[config.mk]
export PLATFORM = ihp-sg13g2
export DESIGN_NAME = wb_regfile
export DESIGN_NICKNAME = d
export VERILOG_FILES = /design/src/rtl/wb_regfile_pkg.sv /design/src/rtl/regfile_bypass.sv /design/src/rtl/wb_regfile.sv
export SDC_FILE = /design/constraint.sdc
export NUM_CORES = 2
export LEC_CHECK = 0
export BUFFER_PORTS_ARGS = -buffer_cell sg13g2_buf_2
export CAP_MARGIN = 20
export CORE_ASPECT_RATIO = 0.9
export CORE_MARGIN = 20
export CORE_UTILIZATION = 35
export CTS_CLUSTER_DIAMETER = 30
export DETAILED_ROUTE_END_ITERATION = 6
export PLACE_DENSITY = 0.56
export SLEW_MARGIN = 20
export SYNTH_ARGS = -nofsm -noshare
export SYNTH_HDL_FRONTEND = slang
export SYNTH_SLANG_ARGS = --single-unit
[constraint.sdc]
create_clock -name clk -period 4.7 [get_ports clk]
set_clock_uncertainty 0.1 [all_clocks]
set_input_delay 1.175 -clock clk [delete_from_list [all_inputs] [get_ports clk]]
set_output_delay 1.175 -clock clk [all_outputs]
set_load 0.02 [all_outputs]
[src/rtl/wb_regfile_pkg.sv]
// Shared constants for the writeback register file: default geometry and
// architecturally named register indices.
package wb_regfile_pkg;

    localparam int REGFILE_DW    = 32;
    localparam int REGFILE_AW    = 5;
    localparam int REGFILE_CNT_W = 16;

    localparam logic [4:0] REG_ZERO = 5'd0;
    localparam logic [4:0] REG_SP   = 5'd29;
    localparam logic [4:0] REG_RA   = 5'd31;

endpackage

[src/rtl/regfile_bypass.sv]
// One read-port mux: forwards the word being written back this cycle when it
// targets the requested register, otherwise passes the stored word through.
module regfile_bypass
    import wb_regfile_pkg::*;
#(
    parameter int DW = REGFILE_DW,
    parameter int AW = REGFILE_AW
) (
    input  logic [AW-1:0] idx,
    input  logic          WE,
    input  logic [AW-1:0] Rw,
    input  logic [DW-1:0] DataIn,
    input  logic [DW-1:0] stored,
    output logic [DW-1:0] word
);

    // r0 never forwards, so a discarded write to r0 cannot leak onto a bus.
    always_comb begin
        word = stored;
        if (idx == AW'(REG_ZERO)) begin
            word = '0;
        end else if (WE && (Rw == idx)) begin
            word = DataIn;
        end
    end

endmodule

[src/rtl/wb_regfile.sv]
// 32 x 32 general-purpose register file with a same-cycle write-to-read bypass,
// hardwired-zero r0, a non-bypassed debug port and a retired-write counter.
module wb_regfile
    import wb_regfile_pkg::*;
#(
    parameter int DW    = REGFILE_DW,
    parameter int AW    = REGFILE_AW,
    parameter int CNT_W = REGFILE_CNT_W
) (
    input  logic             clk,
    input  logic             rst_n,
    input  logic             WE,
    input  logic [AW-1:0]    Rw,
    input  logic [DW-1:0]    DataIn,
    input  logic [AW-1:0]    Ra,
    input  logic [AW-1:0]    Rb,
    output logic [DW-1:0]    busA,
    output logic [DW-1:0]    busB,
    input  logic [AW-1:0]    dbg_idx,
    output logic [DW-1:0]    dbg_data,
    output logic [CNT_W-1:0] wr_count
);

    localparam int DEPTH = 2 ** AW;

    logic [DW-1:0] regs [DEPTH];
    logic [DW-1:0] stored_a;
    logic [DW-1:0] stored_b;
    logic          commit;
    logic          bypass_we;

    assign commit = WE && (Rw != AW'(REG_ZERO));

    // Reset wins over a simultaneous write; r0 is never written.
    always_ff @(posedge clk) begin
        if (!rst_n) begin
            for (int i = 0; i < DEPTH; i++) begin
                regs[i] <= '0;
            end
            wr_count <= '0;
        end else if (commit) begin
            regs[Rw] <= DataIn;
            wr_count <= wr_count + 1'b1;
        end
    end

    assign stored_a = (Ra == AW'(REG_ZERO))      ? '0 : regs[Ra];
    assign stored_b = (Rb == AW'(REG_ZERO))      ? '0 : regs[Rb];
    assign dbg_data = (dbg_idx == AW'(REG_ZERO)) ? '0 : regs[dbg_idx];

    // While in reset the pending write is ignored, so the buses must not forward it.
    assign bypass_we = WE && rst_n;

    regfile_bypass #(.DW(DW), .AW(AW)) u_bypass_a (
        .idx    (Ra),
        .WE     (bypass_we),
        .Rw     (Rw),
        .DataIn (DataIn),
        .stored (stored_a),
        .word   (busA)
    );

    regfile_bypass #(.DW(DW), .AW(AW)) u_bypass_b (
        .idx    (Rb),
        .WE     (bypass_we),
        .Rw     (Rw),
        .DataIn (DataIn),
        .stored (stored_b),
        .word   (busB)
    );

endmodule

After elaboration in Yosys (flattened, before gate mapping)
Memory sizes are Yosys's and may differ from the RTL's.
Cells that the tools add are included.
Cells by class
  add/sub/neg operators: 1
  eq/ne operators: 2
  multiplexer cells: 12
  reduce and logical (&&, ||, !) cells: 9
Operators by type and width (number)
  32-bit 2-to-1 mux: 6
  32-bit OR reduction: 1
  16-bit by 1-bit adder with 16-bit output, second input constant: 1
  5-bit logical NOT: 3
  5-bit == test: 2
  1-bit 2-to-1 mux: 5
  5-bit 2-to-1 mux: 1
  5-bit nonzero test: 1
  1-bit logical AND: 4
Word-level totals
  register bits after elaboration: 16
  memory bits (writable): 1024
  output and inout port bits: 112
  memories: 1
Memory list
  regs: words 32, width 32, read ports 3, clocked after Yosys merged registers in 0, write ports 32, line wb_regfile.sv:26  | logic [DW-1:0] regs [DEPTH];

Depth between registers and ports, before layout
  word-level depth: 7
  depth in mapped cells: 11

Cells and area by module
A second synthesis with hierarchy kept.
Second synthesis, totals
  cells, all modules: 6647
  area total of the unflattened synthesis: 123644.4 um^2
Modules (own cells, without submodules)
  wb_regfile: instances 1, cells each 6399, area each 121365.6 um^2
  regfile_bypass: instances 2, cells each 124, area each 1139.4 um^2

Worst setup path after synthesis
No wires, ideal clock.
  kind: input to output
  from: in Ra[0]
  to: out busA[23]
  arrival: 2.196 ns
  slack: 1.229 ns
  stages: 9
  buffers on the path: 4
  path through: buf_2 buf_8 buf_8 buf_4 mux4_1 a22oi_1 nand4_1 nand2_1 o21ai_1
On the way
  longest elaborated chain between the ends: 4
  elaborated cells between the ends (all ways): 6
Ends and longest elaborated chain
  from (decl): line wb_regfile.sv:15  | input logic [AW-1:0] Ra,
  branches (longest 3 deep; another with memory read 32 x 32 bit)
  32-bit 2-to-1 mux *: line regfile_bypass.sv:20  | if (idx == AW'(REG_ZERO)) begin
  to (decl): line wb_regfile.sv:17  | output logic [DW-1:0] busA,
Every way passes the cells marked *.

Final worst setup path
  from: in Rb[0]
  to: out busB[28]
On the way
  longest elaborated chain between the ends: 4
  elaborated cells between the ends (all ways): 6
Ends and longest elaborated chain
  from (decl): line wb_regfile.sv:16  | input logic [AW-1:0] Rb,
  branches (longest 3 deep; another with memory read 32 x 32 bit)
  32-bit 2-to-1 mux *: line regfile_bypass.sv:20
  to (decl): line wb_regfile.sv:18  | output logic [DW-1:0] busB,
Marked as above.

==> flow_summary.toml <==
[route]
drc = 0
wirelength_um = 422000
drt-wirelength-per-cell_um = 44.0
dr.pass1.iters = 5
postRouteAntennaNets = 0
drt_iter0_drc = 5628
avgViaCountPerCell = 6.85
vias = 65662

[logic_synthesis]
synth.distinct_cells = 36
synth-simple-area-share_pct = 16.1
ys_seq_elements = 1008
syn_area_per_cell_sq_um = 15.9
syn_area_sq_um = 134000
synth.yosys.warnings = 1
seq_area_frac_synth_pct = 37.0
syn_inst = 8413
synth_comb_area_leader = "multiplexers"
synthXorXnorAreaFrac_pct = 0.283
synthMuxAreaShare_pct = 18.2
ys.flop_type = "dfrbpq_1"
synth_compound_area_share_pct = 13.8

[layout]
fillers = 23072
ff_latch_area_sq_um = 49400
multi_input_area_sq_um = 64600
area_delta_synth_final_pct = 15.1
mostFrequentLayoutCell = "nand2_1"
postLayoutCellArea_sq_um = 154000
final_util_pct = 40.6
layout_common_cells = "2,183 x nand2_1, 1,283 x o21ai_1, 1,008 x dfrbpq_1, 1,008 x tiehi, 991 x buf_1"
fin_nets = 9416
drive_gt1_share_pct = 10.6

[power_and_ir_drop]
seqPwrFrac_pct = 36.9
powerDensity_nw_per_um2 = 207
p_leak_nw = 15100
swShare_pct = 18.5
total_power_mw = 31.9
p_int_mw = 25.9
netSwitchingPower_mw = 5.91
clock_power_share_pct = 56.6
comb_power_share_pct = 6.4
ir_worst_vdd_mv = 12.5

[cts]
cts.htree.levels = 6
postCtsSetupBuffers = 0
clkTransAtPathRegs_ns = 0.02
cts_buffers = 372
clockBufferDepth = 4
clk_latency_ns = 0.45
cts_hold_buf = 0
cts_tree = "done"
cts_root_buf = "buf_16"
cts_sinks = 1008

[worst_setup_path]
path_cells = "buf_2 -> buf_4 -> buf_2 -> buf_4 -> buf_1 -> mux4_1 -> nand2b_1 -> o21ai_1 -> a221oi_1 -> o21ai_1 -> nand2_1 -> buf_2"
path_buf_inv = 6
critPathTopFamily = "buffers and inverters"
cp-end-kind = "output port"
critPathKind = "input port to output port"
cpMostUsedCell = "buf_2"
slowest_delay_ns = 0.42
worstPathMaxFanout = 8
cp_slowest_cell = "a221oi_1"
worst_setup_path_start_kind = "input port"
crit_required_ns = 3.42
crit_arrival_ns = 3.38
reg2reg_slack_ns = 3.22

[timing]
period_share_pct = 99.1
final_max_slew_viol_count = 0
timing.final.hold_violations = 0
timing.hold.ws_ns = 0.219
tightest_slew_ns = 0.834
slew_headroom_pct = 66.7
post-route-min-period_ns = 4.66
fmax_mhz = 215
setup_viol = 0
grt_setup_unrepaired = "no"
drv_fanout = 1
tns_ns = 0

[global_routing]
grt_first_pass_wirelength_um = 577000
antenna_found_initial = 14
grt_pass1_vias = 62582
gr-total-overflow = 0
grt_use_total_pct = 12.1
grt_max_degree = 17

[floorplanning]
initial_core_util_pct = 35.3
die-area_sq_um = 433000
io_pins = 167
die_y_um = 626
taps = 0
core_area_sq_um = 379000
die_width_um = 691
row_count = 154

[placed_design]
dpl_cell_area_sq_um = 133000
gp_routability_congestion = 0.541
port_buffers = 166
dp.final_hpwl_um = 331000

[status]
violations = "max-fanout violations"
status = "finished with violations"

[min_path]
hold_class = "flip-flop to flip-flop"

[job]
maxCapViolCount = 0
## synth_stat cells, drive strengths merged, types with 2 or more instances
master  number  share of area [%]
inv         19              0.082
nand3b       3              0.029
nor4        14               0.14
a22oi      211                1.7
and2        63               0.43
nand2     2190                 12
nand2b     141               0.96
nand4       38               0.31
nor2        86               0.56
o21ai     1283                8.7
or2         13              0.088
and3         7              0.067
xor2        14               0.15
nor3        20               0.15
a21oi      256                1.7
dfrbpq    1008                 37
and4        19               0.21
or3          2              0.019
nand3       66               0.45
mux2       355                4.8
mux4       469                 13
buf       1858                 15
a21o        28               0.27
a221oi     129                1.4
xnor2       12               0.13
nor2b      108               0.74
## registers in the layout (all words and copies together) (netlist names)
register	cells
regs	992
wr_count	16
## logic make-up (layout without fill, tap and decap cells)
kind of cell | Yosys count | after routing
buffers and inverters | 1877 | 2044
AO/OA/AOI/OAI | 1907 | 1907
flip-flops | 1008 | 1008
AND/OR/NAND/NOR | 2770 | 2770
other | 1 | 1013
XOR/XNOR | 26 | 26
multiplexers | 824 | 824
## through the flow
| stage | setup WS, ns | instances |
|---|---|---|
| floorplan | 1.23 | 9420 |
| global placement | 0.00899 | 8986 |
| detailed placement | 0.00506 | 8987 |
| CTS | 0.00115 | 9587 |
| global route | 0.0638 | 9591 |
| finish | 0.0422 | 9592 |
## worst register-to-register path: stages (launching register included)
cell,delay (ns)
dfrbpq_1,0.21
and2_1,0.11
nand4_1,0.16
nor3_1,0.34
and4_1,0.25
xor2_1,0.10
and2_1,0.09
## path summary, 6_finish.rpt
| check | cells past startpoint | start | end |
|---|---|---|---|
| max | 12 | Rb[0] | busB[28] |
| min | 2 | regs[26][22] | regs[26][22] |
| max reg2reg | 6 | wr_count[3] | wr_count[9] |
| min reg2reg | 2 | regs[26][22] | regs[26][22] |
## what timing repair did
action / CTS / global route
endpoints found under the hold margin: 0 / 0
gates resized for setup: 0 / 1
setup endpoints to repair: 0 / 7
## final cells by class
type	count	share of cell area (%)
multi-input cells	5527	42.0
flip-flops and latches	1008	32.1
clock buffers	452	12.7
repair buffers	1425	7.62
tie cells	1008	4.76
clock inverters	148	0.650
inverters	19	0.0708
diodes	5	0.0177
## power groups by stage
stage               Clock, mW  Sequential (mW)  Combinational, mW
floorplan                   0             11.8               1.41
global placement            0             11.8               1.97
detailed placement          0             11.8               1.98
CTS                      18.0             11.8               1.99
global route             18.5             11.8               2.14
finish                   18.0             11.8               2.04
## routing by layer
layer   vias up  GRT usage [%]  wire, um
Metal1    30627              -         -
Metal2    31416           26.2    186000
Metal4      197          0.944     30000
Metal5        -          0.478      5340
Metal3     3422           21.2    201000
(Power assumes the default switching activity.)
